[src/rtl/counter_sequencer_pkg.sv]
// -----------------------------------------------------------------------------
// counter_sequencer_pkg
//   Shared definitions for the counter sequencer and its prescaler:
//   command opcodes, FSM state encodings and default widths.
//   No ports (package).
// -----------------------------------------------------------------------------
package counter_sequencer_pkg;

    // Default widths used when the blocks are instantiated without overrides.
    localparam int DEFAULT_WIDTH      = 8;
    localparam int DEFAULT_PRESCALE_W = 4;

    // Command opcodes carried on CMD_OP.
    typedef enum logic [1:0] {
        OP_STOP = 2'b00,
        OP_LOAD = 2'b01,
        OP_RUN  = 2'b10,
        OP_STEP = 2'b11
    } cmd_op_e;

    // Sequencer FSM states. The encoding is exported on STATE_DBG.
    typedef enum logic [1:0] {
        ST_IDLE = 2'b00,
        ST_RUN  = 2'b01,
        ST_DONE = 2'b10
    } state_e;

    // Command port readiness: always ready outside RUN; inside RUN a command
    // is taken only in a prescaler tick cycle.
    function automatic logic cmd_ready_for(input state_e state, input logic tick);
        return (state != ST_RUN) || tick;
    endfunction

endpackage

[src/rtl/counter_prescaler.sv]
// -----------------------------------------------------------------------------
// counter_prescaler
//   Free-running PRESCALE_W-bit divider that produces one tick every
//   (divisor + 1) enabled cycles. The divisor is captured into a local
//   register when load_i is asserted so it stays stable for a whole run.
//
// Ports
//   CLK      in   1           clock, rising edge
//   RSTdash  in   1           asynchronous active-low reset
//   clr_i    in   1           clear the prescale counter to zero
//   load_i   in   1           capture div_i into the divisor register
//   en_i     in   1           count enable (sequencer is in RUN)
//   div_i    in   PRESCALE_W  divisor to capture on load_i
//   tick_o   out  1           high while enabled and counter == divisor
// -----------------------------------------------------------------------------
module counter_prescaler
    import counter_sequencer_pkg::*;
#(
    parameter int PRESCALE_W = DEFAULT_PRESCALE_W
) (
    input  logic                  CLK,
    input  logic                  RSTdash,
    input  logic                  clr_i,
    input  logic                  load_i,
    input  logic                  en_i,
    input  logic [PRESCALE_W-1:0] div_i,
    output logic                  tick_o
);

    logic [PRESCALE_W-1:0] pre_q;
    logic [PRESCALE_W-1:0] pre_d;
    logic [PRESCALE_W-1:0] div_q;
    logic [PRESCALE_W-1:0] div_d;

    // The tick is a decode of registered state, so it is valid for the whole
    // cycle and can be used combinationally for command readiness.
    assign tick_o = en_i && (pre_q == div_q);

    always_comb begin
        pre_d = pre_q;
        div_d = div_q;

        if (load_i) begin
            div_d = div_i;
        end

        // A clear always wins over counting, so the first tick after a clear
        // comes exactly (divisor + 1) enabled cycles later.
        if (clr_i) begin
            pre_d = '0;
        end else if (en_i) begin
            if (tick_o) begin
                pre_d = '0;
            end else begin
                pre_d = pre_q + PRESCALE_W'(1);
            end
        end
    end

    always_ff @(posedge CLK or negedge RSTdash) begin
        if (!RSTdash) begin
            pre_q <= '0;
            div_q <= '0;
        end else begin
            pre_q <= pre_d;
            div_q <= div_d;
        end
    end

endmodule

[src/rtl/counter_sequencer.sv]
// -----------------------------------------------------------------------------
// counter_sequencer
//   Command-driven controller for a WIDTH-bit up/down counter. A host issues
//   STOP / LOAD / RUN / STEP over a valid/ready port; while running, the count
//   moves by one on every prescaler tick (every DIV+1 cycles). Reaching the
//   terminal value LIMIT by counting raises a one-cycle TC pulse and either
//   halts (WRAP=0) or reloads the last LOADed value on the next tick (WRAP=1).
//
// Handshake
//   A command transfers on a rising CLK edge where CMD_VALID && CMD_READY.
//   CMD_READY does not depend on CMD_VALID. The host must hold CMD_OP and its
//   operands stable while CMD_VALID is high and not yet accepted.
//
// Ports
//   CLK        in   1           clock, all state updates on rising edge
//   RSTdash    in   1           asynchronous active-low reset
//   CMD_VALID  in   1           command present
//   CMD_READY  out  1           command will be taken at the next edge
//   CMD_OP     in   2           00 STOP, 01 LOAD, 10 RUN, 11 STEP
//   CMD_DATA   in   WIDTH       LOAD value
//   LIMIT      in   WIDTH       terminal value, captured on RUN accept
//   DIV        in   PRESCALE_W  prescale divisor, captured on RUN accept
//   UP         in   1           count direction, captured on RUN accept
//   COUNT      out  WIDTH       registered count
//   RUNNING    out  1           high while in RUN
//   TC         out  1           one-cycle pulse when COUNT first shows LIMIT
//   STATE_DBG  out  2           current FSM state (debug visibility)
// -----------------------------------------------------------------------------
module counter_sequencer
    import counter_sequencer_pkg::*;
#(
    parameter int WIDTH      = DEFAULT_WIDTH,
    parameter int PRESCALE_W = DEFAULT_PRESCALE_W,
    parameter bit WRAP       = 1'b0
) (
    input  logic                  CLK,
    input  logic                  RSTdash,
    input  logic                  CMD_VALID,
    output logic                  CMD_READY,
    input  logic [1:0]            CMD_OP,
    input  logic [WIDTH-1:0]      CMD_DATA,
    input  logic [WIDTH-1:0]      LIMIT,
    input  logic [PRESCALE_W-1:0] DIV,
    input  logic                  UP,
    output logic [WIDTH-1:0]      COUNT,
    output logic                  RUNNING,
    output logic                  TC,
    output state_e                STATE_DBG
);

    // -------------------------------------------------------------------------
    // State
    // -------------------------------------------------------------------------
    state_e           state_q,  state_d;
    logic [WIDTH-1:0] count_q,  count_d;
    logic [WIDTH-1:0] limit_q,  limit_d;
    logic [WIDTH-1:0] reload_q, reload_d;
    logic             up_q,     up_d;
    logic             tc_q,     tc_d;

    logic             tick;
    logic             cmd_accept;
    cmd_op_e          cmd_op;
    logic             pre_clr;
    logic             div_load;
    logic [WIDTH-1:0] next_val;

    // One step in the captured direction; arithmetic wraps modulo 2^WIDTH.
    function automatic logic [WIDTH-1:0] step_count(input logic [WIDTH-1:0] value,
                                                    input logic             up);
        if (up) begin
            return value + WIDTH'(1);
        end
        return value - WIDTH'(1);
    endfunction

    // -------------------------------------------------------------------------
    // Prescaler
    // -------------------------------------------------------------------------
    counter_prescaler #(
        .PRESCALE_W (PRESCALE_W)
    ) u_prescaler (
        .CLK     (CLK),
        .RSTdash (RSTdash),
        .clr_i   (pre_clr),
        .load_i  (div_load),
        .en_i    (state_q == ST_RUN),
        .div_i   (DIV),
        .tick_o  (tick)
    );

    // -------------------------------------------------------------------------
    // Command port
    // -------------------------------------------------------------------------
    assign cmd_op     = cmd_op_e'(CMD_OP);
    assign CMD_READY  = cmd_ready_for(state_q, tick);
    assign cmd_accept = CMD_VALID && CMD_READY;

    // -------------------------------------------------------------------------
    // Next-state logic
    // -------------------------------------------------------------------------
    always_comb begin
        state_d  = state_q;
        count_d  = count_q;
        limit_d  = limit_q;
        reload_d = reload_q;
        up_d     = up_q;
        tc_d     = 1'b0;
        pre_clr  = 1'b0;
        div_load = 1'b0;
        next_val = step_count(count_q, up_q);

        if (cmd_accept) begin
            // In RUN a command can only be accepted in a tick cycle; the
            // command takes priority and that tick's count update is dropped.
            case (cmd_op)
                OP_STOP: begin
                    state_d = ST_IDLE;
                end
                OP_LOAD: begin
                    count_d  = CMD_DATA;
                    reload_d = CMD_DATA;
                    pre_clr  = 1'b1;
                    if (state_q == ST_DONE) begin
                        state_d = ST_IDLE;
                    end
                end
                OP_RUN: begin
                    // COUNT is left alone: restarting from DONE begins at
                    // LIMIT and must run the full modulus before TC again.
                    limit_d  = LIMIT;
                    up_d     = UP;
                    div_load = 1'b1;
                    pre_clr  = 1'b1;
                    state_d  = ST_RUN;
                end
                OP_STEP: begin
                    // Single manual step outside RUN; ignored while running.
                    if (state_q != ST_RUN) begin
                        count_d = next_val;
                        tc_d    = (next_val == limit_q);
                    end
                end
                default: begin
                    state_d = state_q;
                end
            endcase
        end else if (tick) begin
            // tick only asserts in RUN.
            if (WRAP && (count_q == limit_q)) begin
                // Reload is not a count step, so it never raises TC.
                count_d = reload_q;
            end else begin
                count_d = next_val;
                if (next_val == limit_q) begin
                    tc_d = 1'b1;
                    if (!WRAP) begin
                        state_d = ST_DONE;
                    end
                end
            end
        end
    end

    // -------------------------------------------------------------------------
    // Registers
    // -------------------------------------------------------------------------
    always_ff @(posedge CLK or negedge RSTdash) begin
        if (!RSTdash) begin
            state_q  <= ST_IDLE;
            count_q  <= '0;
            limit_q  <= '1;
            reload_q <= '0;
            up_q     <= 1'b1;
            tc_q     <= 1'b0;
        end else begin
            state_q  <= state_d;
            count_q  <= count_d;
            limit_q  <= limit_d;
            reload_q <= reload_d;
            up_q     <= up_d;
            tc_q     <= tc_d;
        end
    end

    // -------------------------------------------------------------------------
    // Outputs
    // -------------------------------------------------------------------------
    assign COUNT     = count_q;
    assign TC        = tc_q;
    assign RUNNING   = (state_q == ST_RUN);
    assign STATE_DBG = state_q;

endmodule
[config.mk]
export PLATFORM = ihp-sg13g2
export DESIGN_NAME = counter_sequencer
export DESIGN_NICKNAME = d
export VERILOG_FILES = /design/src/rtl/counter_sequencer_pkg.sv /design/src/rtl/counter_prescaler.sv /design/src/rtl/counter_sequencer.sv
export SDC_FILE = /design/constraint.sdc
export NUM_CORES = 1
export LEC_CHECK = 0
export BUFFER_PORTS_ARGS = -buffer_cell sg13g2_buf_2
export CAP_MARGIN = 10
export CORE_MARGIN = 30
export CORE_UTILIZATION = 51
export CTS_BUF_LIST = sg13g2_buf_8
export CTS_CLUSTER_DIAMETER = 60
export DETAILED_ROUTE_END_ITERATION = 6
export PLACE_DENSITY = 0.78
export SLEW_MARGIN = 20
export SYNTH_ARGS = -nofsm -noshare
export SYNTH_HDL_FRONTEND = slang
export SYNTH_SLANG_ARGS = --single-unit
[constraint.sdc]
create_clock -name CLK -period 1.2 [get_ports CLK]
set_input_delay 0.3 -clock CLK [delete_from_list [all_inputs] [get_ports CLK]]
set_output_delay 0.3 -clock CLK [all_outputs]
set_load 0.05 [all_outputs]
[ihp-sg13g2_excerpts/config.mk]
# Some lines of ihp-sg13g2/config.mk
# The design's config.mk overrides what is set with ?=.
export DONT_USE_CELLS += \
sg13g2_lgcp_1 \
sg13g2_sighold \
sg13g2_slgcp_1 \
sg13g2_dfrbp_2
export CORE_MARGIN ?= 17.5
export PLACE_DENSITY ?= 0.65
export MIN_ROUTING_LAYER    ?= Metal2
export MAX_ROUTING_LAYER    ?= Metal5
[ihp-sg13g2_excerpts/tech.lef]
# Some lines of ihp-sg13g2/lef/sg13g2_tech.lef
LAYER Metal2
  TYPE ROUTING ;
  DIRECTION VERTICAL ;
  PITCH 0.48 ;
  WIDTH 0.20 ;
END Metal2
LAYER Metal3
  TYPE ROUTING ;
  DIRECTION HORIZONTAL ;
  PITCH 0.42 ;
  WIDTH 0.20 ;
END Metal3
LAYER Metal4
  TYPE ROUTING ;
  DIRECTION VERTICAL ;
  PITCH 0.48 ;
  WIDTH 0.20 ;
END Metal4
LAYER Metal5
  TYPE ROUTING ;
  DIRECTION HORIZONTAL ;
  PITCH 0.42 ;
  WIDTH 0.20 ;
END Metal5
# Some lines of ihp-sg13g2/lef/sg13g2_stdcell.lef
SITE CoreSite
  CLASS CORE ;
  SIZE 0.48 BY 3.78 ;
END CoreSite
[ihp-sg13g2_excerpts/setRC.tcl]
# Some lines of ihp-sg13g2/setRC.tcl
# Resistance in kohm and capacitance in pF, per um of wire. Final timing uses extracted values instead.
set_layer_rc -layer Metal2 -resistance 2.53519E-03 -capacitance 1.69121E-04
set_layer_rc -layer Metal3 -resistance 1.54329E-03 -capacitance 1.82832E-04
set_layer_rc -layer Metal4 -resistance 6.31424E-04 -capacitance 1.66454E-04
set_layer_rc -layer Metal5 -resistance 6.84051E-04 -capacitance 8.57431E-05
set_wire_rc -signal -resistance 2.07259E-03 -capacitance 1.73072E-04
set_wire_rc -clock -resistance 2.48603E-03 -capacitance 1.44812E-04
[ihp-sg13g2_excerpts/cells.lib]
/* Parts of the Liberty data used for synthesis and timing (excerpt, values as in the source). It
   holds, for a selection of cell families, the type with the most instances after synthesis. Some
   cells of the worst setup path after layout are included. Delay tables are given for some arcs of
   that path, cut to the rows and columns near its slews and loads. Everything else is left out. */
/* ihp-sg13g2/lib/sg13g2_stdcell_typ_1p20V_25C.lib */
library (sg13g2_stdcell_typ_1p20V_25C) {
  delay_model : table_lookup;
  capacitive_load_unit (1,pf);
  leakage_power_unit : "1pW";
  time_unit : "1ns";
  voltage_unit : "1V";
  input_threshold_pct_fall : 50;
  input_threshold_pct_rise : 50;
  nom_temperature : 25;
  nom_voltage : 1.2;
  output_threshold_pct_fall : 50;
  output_threshold_pct_rise : 50;
  slew_lower_threshold_pct_fall : 20;
  slew_lower_threshold_pct_rise : 20;
  slew_upper_threshold_pct_fall : 80;
  slew_upper_threshold_pct_rise : 80;
  operating_conditions (sg13g2_stdcell_typ_1p20V_25C) {
    process : 1;
    temperature : 25;
    voltage : 1.2;
  }
  lu_table_template (TIMING_DELAY_7x7ds1) {
    variable_1 : input_net_transition;
    variable_2 : total_output_net_capacitance;
  }
  cell (sg13g2_a21oi_1) {
    area : 9.072;
    cell_leakage_power : 114.477;
    pin (Y) {
      direction : "output";
      function : "!((A1*A2)+B1)";
      timing () {
        related_pin : "A1";
        timing_sense : negative_unate;
        timing_type : combinational;
        cell_fall (TIMING_DELAY_7x7ds1) {
          index_1 ("0.0186, 0.0966");
          index_2 ("0.001, 0.0234");
          values ( \
            "0.0394872, 0.134277", \
            "0.0686326, 0.176287" \
          );
        }
      }
    }
    pin (A1) {
      direction : "input";
      capacitance : 0.00301392;
      rise_capacitance : 0.00298592;
      fall_capacitance : 0.00304192;
    }
    pin (A2) {
      direction : "input";
      capacitance : 0.00304949;
      rise_capacitance : 0.00309582;
      fall_capacitance : 0.00300316;
    }
    pin (B1) {
      direction : "input";
      capacitance : 0.00287829;
      rise_capacitance : 0.0029488;
      fall_capacitance : 0.00280779;
    }
  }
  cell (sg13g2_buf_2) {
    area : 9.072;
    pin (X) {
      direction : "output";
      function : "A";
      timing () {
        related_pin : "A";
        timing_sense : positive_unate;
        timing_type : combinational;
        cell_rise (TIMING_DELAY_7x7ds1) {
          index_1 ("0.0186, 0.0966, 0.174, 0.3294, 0.6408");
          index_2 ("0.001, 0.0468");
          values ( \
            "0.0560683, 0.126202", \
            "0.0935084, 0.164723", \
            "0.117733, 0.190429", \
            "0.152792, 0.229717", \
            "0.200937, 0.287749" \
          );
        }
      }
    }
    pin (A) {
      direction : "input";
      capacitance : 0.00261926;
      rise_capacitance : 0.002663;
      fall_capacitance : 0.00257552;
    }
  }
  cell (sg13g2_dfrbpq_1) {
    area : 48.9888;
    cell_leakage_power : 510.516;
    pin (Q) {
      direction : "output";
      function : "IQ";
    }
    pin (CLK) {
      direction : "input";
      capacitance : 0.00276968;
      rise_capacitance : 0.00296935;
      fall_capacitance : 0.00253673;
    }
    pin (D) {
      direction : "input";
      capacitance : 0.00141962;
      rise_capacitance : 0.00140953;
      fall_capacitance : 0.00142972;
    }
    pin (RESET_B) {
      direction : "input";
      capacitance : 0.00508666;
      rise_capacitance : 0.00509659;
      fall_capacitance : 0.00507838;
    }
    ff (IQ,IQN) {
      clear : "RESET_B'";
      clocked_on : "CLK";
      next_state : "D";
    }
  }
  cell (sg13g2_dfrbpq_2) {
    area : 50.8032;
    pin (Q) {
      direction : "output";
      function : "IQ";
      timing () {
        related_pin : "CLK";
        timing_sense : non_unate;
        timing_type : rising_edge;
        cell_rise (TIMING_DELAY_7x7ds1) {
          index_1 ("0.0186, 0.0966");
          index_2 ("0.001, 0.0468, 0.078");
          values ( \
            "0.167479, 0.239245, 0.282804", \
            "0.205028, 0.276785, 0.320311" \
          );
        }
      }
    }
    pin (CLK) {
      direction : "input";
      capacitance : 0.00277906;
      rise_capacitance : 0.00297907;
      fall_capacitance : 0.00254571;
    }
    pin (D) {
      direction : "input";
      capacitance : 0.00142328;
      rise_capacitance : 0.00141333;
      fall_capacitance : 0.00143324;
    }
    pin (RESET_B) {
      direction : "input";
      capacitance : 0.00513072;
      rise_capacitance : 0.00514108;
      fall_capacitance : 0.00512209;
    }
    ff (IQ,IQN) {
      clear : "RESET_B'";
      clocked_on : "CLK";
      next_state : "D";
    }
  }
  cell (sg13g2_nand3_1) {
    area : 9.072;
    pin (Y) {
      direction : "output";
      function : "!(A*B*C)";
      timing () {
        related_pin : "B";
        timing_sense : negative_unate;
        timing_type : combinational;
        cell_fall (TIMING_DELAY_7x7ds1) {
          index_1 ("0.0186, 0.0966");
          index_2 ("0.001, 0.0234");
          values ( \
            "0.0533148, 0.188643", \
            "0.0793009, 0.223065" \
          );
        }
      }
    }
    pin (A) {
      direction : "input";
      capacitance : 0.00287977;
      rise_capacitance : 0.00291574;
      fall_capacitance : 0.0028438;
    }
    pin (B) {
      direction : "input";
      capacitance : 0.00300949;
      rise_capacitance : 0.00311491;
      fall_capacitance : 0.00290407;
    }
    pin (C) {
      direction : "input";
      capacitance : 0.00297917;
      rise_capacitance : 0.00310025;
      fall_capacitance : 0.00285809;
    }
  }
  cell (sg13g2_nor2_1) {
    area : 7.2576;
    cell_leakage_power : 82.9235;
    pin (Y) {
      direction : "output";
      function : "!(A+B)";
    }
    pin (A) {
      direction : "input";
      capacitance : 0.00304068;
      rise_capacitance : 0.00301218;
      fall_capacitance : 0.00306918;
    }
    pin (B) {
      direction : "input";
      capacitance : 0.00291906;
      rise_capacitance : 0.00299277;
      fall_capacitance : 0.00284534;
    }
  }
  cell (sg13g2_nor4_2) {
    area : 21.7728;
    pin (Y) {
      direction : "output";
      function : "!(A+B+C+D)";
      timing () {
        related_pin : "A";
        timing_sense : negative_unate;
        timing_type : combinational;
        cell_fall (TIMING_DELAY_7x7ds1) {
          index_1 ("0.0186, 0.0966");
          index_2 ("0.001, 0.0468");
          values ( \
            "0.0276348, 0.0841821", \
            "0.0613894, 0.131976" \
          );
        }
      }
    }
    pin (A) {
      direction : "input";
      capacitance : 0.00575888;
      rise_capacitance : 0.00569235;
      fall_capacitance : 0.0058254;
    }
    pin (B) {
      direction : "input";
      capacitance : 0.00571716;
      rise_capacitance : 0.00569981;
      fall_capacitance : 0.0057345;
    }
    pin (C) {
      direction : "input";
      capacitance : 0.00567206;
      rise_capacitance : 0.00570015;
      fall_capacitance : 0.00564397;
    }
    pin (D) {
      direction : "input";
      capacitance : 0.00553397;
      rise_capacitance : 0.00571868;
      fall_capacitance : 0.00534926;
    }
  }
  cell (sg13g2_o21ai_1) {
    area : 9.072;
    cell_leakage_power : 126.64;
    pin (Y) {
      direction : "output";
      function : "!((A1+A2)*B1)";
      timing () {
        related_pin : "A2";
        timing_sense : negative_unate;
        timing_type : combinational;
        cell_rise (TIMING_DELAY_7x7ds1) {
          index_1 ("0.0186, 0.0966");
          index_2 ("0.001, 0.0234");
          values ( \
            "0.0584838, 0.216364", \
            "0.0878974, 0.251992" \
          );
        }
      }
    }
    pin (A1) {
      direction : "input";
      capacitance : 0.00337155;
      rise_capacitance : 0.00346418;
      fall_capacitance : 0.00327892;
    }
    pin (A2) {
      direction : "input";
      capacitance : 0.0033406;
      rise_capacitance : 0.00352754;
      fall_capacitance : 0.00315366;
    }
    pin (B1) {
      direction : "input";
      capacitance : 0.00320963;
      rise_capacitance : 0.00329962;
      fall_capacitance : 0.00311964;
    }
  }
}
## Yosys cells after proc, flatten, opt, wreduce, memory -nomap -nowiden

Cells that the tools add are included.

| cells by class | value |
|---|---|
| reductions and logical operators | 11 |
| add/sub/neg operators | 3 |
| equal/unequal tests | 12 |
| multiplexer cells | 24 |

Operators with widths:

| cell | number |
|---|---|
| $mux W8 | 5 |
| $pmux W8 S2 | 1 |
| $mux W4 | 3 |
| $mux W1 | 10 |
| $add A8 B1 Y8 const B | 1 |
| $eq A8 B8 Y1 | 1 |
| $mux W2 | 4 |
| $sub A8 B1 Y8 const B | 1 |
| $eq A2 B2 Y1 const B | 3 |
| $ne A3 B3 Y1 const B | 2 |
| $pmux W2 S3 | 1 |
| $reduce_bool A2 Y1 | 3 |
| $add A4 B1 Y4 const B | 1 |
| $eq A2 B1 Y1 const B | 2 |
| $eq A4 B4 Y1 | 1 |
| $ne A4 B1 Y1 const B | 1 |
| $reduce_and A4 Y1 | 1 |
| $ne A3 B1 Y1 const B | 1 |
| $reduce_and A3 Y1 | 1 |
| $logic_and A1 B1 Y1 | 2 |
| $logic_not A2 Y1 | 1 |
| $ne A2 B1 Y1 const B | 1 |
| $reduce_and A2 Y1 | 1 |
| $reduce_or A2 Y1 | 1 |
| $logic_or A1 B1 Y1 | 1 |

| storage, ports and cells | value |
|---|---|
| word-level logic and storage cells | 57 |
| output and inout bits | 13 |
| register bits after elaboration | 28 |
| input bits | 26 |

## Depth between registers and ports, before layout

| depth | value |
|---|---|
| depth in word-level cells | 7 |
| depth in mapped cells | 8 |

## Hierarchy

Synthesis repeated with hierarchy kept, for this count alone.

| unflattened totals | value |
|---|---|
| cells, all modules | 205 |
| area total of the unflattened synthesis | 3,258.4 µm² |

Modules (own cells, without submodules):

| module | cells each | area each (µm²) | instances |
|---|---|---|---|
| counter_sequencer | 161 | 2,490.9 | 1 |
| counter_prescaler | 44 | 767.5 | 1 |

## Worst setup path after synthesis

OpenSTA, ideal clock, no wires.

| timing path | value |
|---|---|
| path type | reg2reg |
| from | reg state_q[0] (netlist: STATE_DBG[0]) |
| to | reg count_q[1] (netlist: COUNT[1]) |
| library setup time | 0.117 ns |
| arrival | 1.239 ns |
| data required time | 1.083 ns |
| slack | -0.156 ns |
| cell stages (with the launch flop) | 7 |
| path through | dfrbpq_1 nand2b_1 inv_1 nand2b_1 buf_2 a221oi_1 a21o_1 |

| on the way | value |
|---|---|
| word-level cells in the longest chain between the ends | 6 |

RTL lines:

| item | line | source |
|---|---|---|
| from (decl) | counter_sequencer.sv:54 | `state_e state_q, state_d;` |
| from (signal assigned) | counter_sequencer.sv:177 | `state_q <= state_d;` |
| $eq A2 B1 Y1 * | -- |  |
| net RUNNING | counter_sequencer.sv:46 | `output logic RUNNING,` |
| $logic_and A1 B1 Y1 * | counter_prescaler.sv:37 | `assign tick_o = en_i && (pre_q == div_q);` |
| $logic_or A1 B1 Y1 * | counter_sequencer_pkg.sv:31 | `return (state != ST_RUN) \|\| tick;` |
| net CMD_READY | counter_sequencer.sv:39 | `output logic CMD_READY,` |
| $logic_and A1 B1 Y1 * | counter_sequencer.sv:97 | `assign cmd_accept = CMD_VALID && CMD_READY;` |
| $ne A3 B1 Y1 (no source line) (tied with other cells) | -- |  |
| $reduce_and A3 Y1 (no source line) | -- |  |
| to (signal assigned) | counter_sequencer.sv:178 | `count_q <= count_d;` |
| to (decl) | counter_sequencer.sv:55 | `logic [WIDTH-1:0] count_q, count_d;` |

The timed path passes the listed nets; every way through them passes the cells marked *.
A chain may end at the register's enable or synchronous reset.

## Worst setup path in the final report

| timing path | value |
|---|---|
| from | reg u_prescaler.pre_q[1] |
| to | reg count_q[7] (netlist: COUNT[7]) |

| on the way | value |
|---|---|
| word-level cells in the longest chain between the ends | 6 |

RTL lines:

| item | line | source |
|---|---|---|
| from (decl) | counter_prescaler.sv:30 | `logic [PRESCALE_W-1:0] pre_q;` |
| from (signal assigned) | counter_prescaler.sv:65 | `pre_q <= pre_d;` |
| $eq A4 B4 Y1 * | counter_prescaler.sv:37 |  |
| $logic_and A1 B1 Y1 * | counter_prescaler.sv:37 |  |
| $logic_or A1 B1 Y1 | counter_sequencer_pkg.sv:31 |  |
| $logic_and A1 B1 Y1 | counter_sequencer.sv:97 |  |
| $ne A3 B1 Y1 (no source line) (tied with other cells) | -- |  |
| $reduce_and A3 Y1 (no source line) | -- |  |

Every way passes the cells marked *; elsewhere a longest branch is shown, timed or not.

## The excerpt's cells in the synthesized netlist

Cells by type:

| library cell | number | area (µm²) |
|---|---|---|
| dfrbpq_1 | 28 | 1,371.7 |
| a21oi_1 | 22 | 199.6 |
| nor2_1 | 22 | 159.7 |
| o21ai_1 | 16 | 145.2 |
| nand3_1 | 14 | 127.0 |
| buf_2 | 3 | 27.2 |
| nor4_2 | 1 | 21.8 |
| other types (22) | 94 | 1,112.1 |
| total | 200 | 3,164.2 |

## Slew, load and delay along the final worst setup path

Extracted parasitics: loads include the wires, and delays are computed at the effective capacitance, not at the whole load.

| launch | value |
|---|---|
| path type | reg2reg |
| clock arrival at the launching flip-flop | 0.1499 ns |

Arc by arc:

| library cell | arc | transitions | input wire delay (ns) | slew at the input (ns) | fanout | output load (pF) | arc delay (ns) | arrival at the output (ns) |
|---|---|---|---|---|---|---|---|---|
| dfrbpq_2 | CLK->Q | rise->rise | 0.0000 | 0.0326 | 2 | 0.0117 | 0.1910 | 0.3408 |
| xor2_1 | A->X | rise->rise | 0.0001 | 0.0377 | 1 | 0.0085 | 0.1255 | 0.4665 |
| nor4_2 | A->Y | rise->fall | 0.0001 | 0.0952 | 2 | 0.0092 | 0.0733 | 0.5398 |
| buf_2 | A->X | fall->fall | 0.0001 | 0.0480 | 4 | 0.0182 | 0.0979 | 0.6379 |
| o21ai_1 | A2->Y | fall->rise | 0.0002 | 0.0403 | 4 | 0.0190 | 0.1948 | 0.8328 |
| buf_2 | A->X | rise->rise | 0.0003 | 0.2160 | 7 | 0.0317 | 0.1765 | 1.0096 |
| buf_2 | A->X | rise->rise | 0.0004 | 0.0779 | 2 | 0.0078 | 0.0950 | 1.1049 |
| nand3_1 | B->Y | rise->fall | 0.0001 | 0.0297 | 1 | 0.0037 | 0.0737 | 1.1787 |
| o21ai_1 | B1->Y | fall->rise | 0.0000 | 0.0655 | 1 | 0.0038 | 0.0518 | 1.2306 |
| a21oi_1 | A1->Y | rise->fall | 0.0000 | 0.0740 | 1 | 0.0018 | 0.0638 | 1.2943 |

| at the end point | value |
|---|---|
| arrival | 1.2943 ns |
| data required time | 1.2300 ns |
| slack | -0.0643 ns |

==> reports/metrics.yaml <==
outcome:
  outcome: "finished, violations left"
  violations: "setup timing"
drt:
  topRoutingLayerUsed: "Metal4"
  wl_metal2_um: 4110
  routed_via_density: 5.85
  avgRoutedWirePerCell_um: 25.2
  initialDrtViolationCount: 116
  wl_metal3_um: 3210
  wl_metal4_um: 120
  wirelength_um: 7440
  postRouteAntennaNets: 0
  drc: 0
  firstDrtPassIters: 4
  vias: 1725
floorplan:
  taps: 0
  num_rows: 20
  fp.dieH_um: 139
  dieArea_um2: 19300
  io_pins: 39
  start_util: 0.535
  core_um2: 5910
  chipWidth_um: 139
pwr:
  powerDensity_nw_per_um2: 1230
  leakagePower_uw: 0.134
  ir_drop_mv: 20.1
worst_setup_path:
  critPathSlowestCell: "dfrbpq_2"
  cp.required_ps: 1230
  worstPathArrival_ps: 1290
  worstSetupStartpointType: "register"
  crit_fanout: 7
  critPathMaxStageDelay_ps: 190
  path_class: "reg -> reg"
  cp_cell_sequence: "xor2_1 > nor4_2 > buf_2 > o21ai_1 > buf_2 > buf_2 > nand3_1 > o21ai_1 > a21oi_1"
  crit_path_end_kind: "register"
  cp_common_cell: "buf_2"
  rrSetupSlack_ps: -60
placement:
  dp_hpwl_um: 5610
  port_buffers: 38
  place_congestion: 0.492
  numPlacedInstances: 273
clock_network:
  hold_buffers: 0
  clockBufferDepth: 2
  numCtsBuffers: 5
  clk_pin_slew_ps: 30
  cts_tree: "done"
  root_buffer: "buf_8"
  htreeDepth: 2
  clock_sink_count: 28
  clk_latency_ps: 150
sta:
  worst_pin_slew_ps: 258
  drv_fanout: 0
  drv_slew: 0
  min_period_over_period: 1.05
  max_freq_mhz: 791
  finClkSkew_ps: 3.55
  min_period_ps: 1260
  setup_viol: 20
  rsz0062_at_grt: "yes"
  setup_slack_ps: -64.3
  max_slew_margin: 0.897
  finalHoldViolations: 0
synth:
  synth_nets: 226
  ys_seq_area_frac: 0.434
  ys_ff_latch: 28
  yosysTopAreaCell: "dfrbpq_1"
  synth_cell_types: 29
  postSynthAreaPerCell_um2: 15.8
  netlist_area_um2: 3160
  synth.most_common_cell: "dfrbpq_1"
  ys_warn_count: 1
  ys_top_cells_by_count: "dfrbpq_1 (28), a21oi_1 (22), nor2_1 (22)"
  ys_top_cells_by_area: "dfrbpq_1 (43%), a21oi_1 (6.3%), mux2_1 (5.2%)"
  synth_top_area_frac: 0.434
  synthCells: 200
  synthFlopType: "dfrbpq_1"
global_routing:
  grt_pass1_wl_um: 11000
  grt_pass1_vias: 1755
  grt_max_degree: 9
  overflow: 0
  grt_antenna_before_repair: 0
  track_usage: 0.0507
finish:
  drive_above_1_share: 0.329
  final_util: 0.725
  final_cells: 295
  fillerInstances: 285
  diodes: 0
  area_growth_pct: 35.5
  final_nets: 320
job:
  cap_violations: 0
hold_path:
  hold_path_class: "in -> reg"
==> power breakdown <==
part	internal, µW	total (µW)	switching [µW]
registers	1860	2110	254
logic	1240	2630	1390
clock network	316	551	236
==> worst max-delay path: cells and delay by family, from the launching register on <==
family                    cells  cell delay [ps]
xor gates and xnor gates      1              130
and+or+nand+nor               2              140
DFF                           1              190
AOI/OAI and AO/OA             3              300
buffers and inverters         3              370
==> cell type report <==
type	count	area (µm²)	share of cell area
repair buffers	94	963	0.225
clock inverters	3	16.3	0.00381
flip-flops and latches	28	1400	0.325
clock buffers	5	118	0.0275
multi-input cells	158	1750	0.409
inverters	7	39.9	0.00931
==> placed cells by master, fill, tap and decap left out, types with 2 or more instances in the layout <==
master,instances
mux2_1,9
a221oi_1,4
a21oi_2,10
nor2_1,13
nand4_1,4
a21o_1,6
a22oi_1,4
or2_1,3
buf_8,8
inv_1,9
nor2b_1,3
dfrbpq_1,15
nand3_1,14
nand2_1,10
buf_2,44
xor2_1,9
nand2b_1,6
xnor2_1,6
nor2_2,10
buf_16,4
nand3b_1,3
dfrbpq_2,13
o21ai_1,16
nor2b_2,2
a21oi_1,12
and2_1,4
buf_1,43
==> path summary, 6_finish.rpt <==
| kind | from | endpoint | cells after the start |
|---|---|---|---|
| min | LIMIT[4] | limit_q[4] | 2 |
| max | u_prescaler.pre_q[1] | COUNT[7] | 9 |
| min in group asynchronous | RSTdash | u_prescaler.div_q[2] | 1 |
| max reg2reg | u_prescaler.pre_q[1] | COUNT[7] | 9 |
| max in group asynchronous | RSTdash | COUNT[0] | 2 |
| min reg2reg | limit_q[7] | limit_q[7] | 2 |
==> flip-flops by register name, indices dropped and copies added (netlist names) <==
signal	count
COUNT	8
STATE_DBG	2
TC	1
limit_q	8
u_prescaler.div_q	4
u_prescaler.pre_q	4
up_q	1
==> logic make-up after synthesis <==
group / Yosys count / synth area share
AOI/OAI and AO/OA: 53 / 0.169
and+or+nand+nor: 81 / 0.229
DFF: 28 / 0.434
xor gates and xnor gates: 15 / 0.0688
buffers and inverters: 14 / 0.0476
muxes: 9 / 0.0516
==> routing by layer <==
metal,track usage,vias up
Metal3,0.0799,29
Metal5,0,-
Metal2,0.128,777
Metal4,0,0
Metal1,-,919
==> stage by stage <==
step / worst slack, ps / setup TNS, ps / area (µm²) / hold WS [ps] / total power, µW
CTS: -67.2 / -475 / 4090 / 274 / 5040
floorplan: 1.91 / 0 / 3180 / 288 / 3540
finish: -64.3 / -509 / 4290 / 280 / 5290
global placement: -26.6 / -69.5 / 3780 / 303 / 4200
global route: -146 / -2380 / 4290 / 266 / 5560
detailed placement: -81.9 / -346 / 3780 / 311 / 4250
==> repair_timing <==
item,CTS,global route
pin swaps,9,8
endpoints found under the setup margin,11,25
gates resized for setup,18,24
setup buffers,7,7
(Power assumes the default switching activity.)
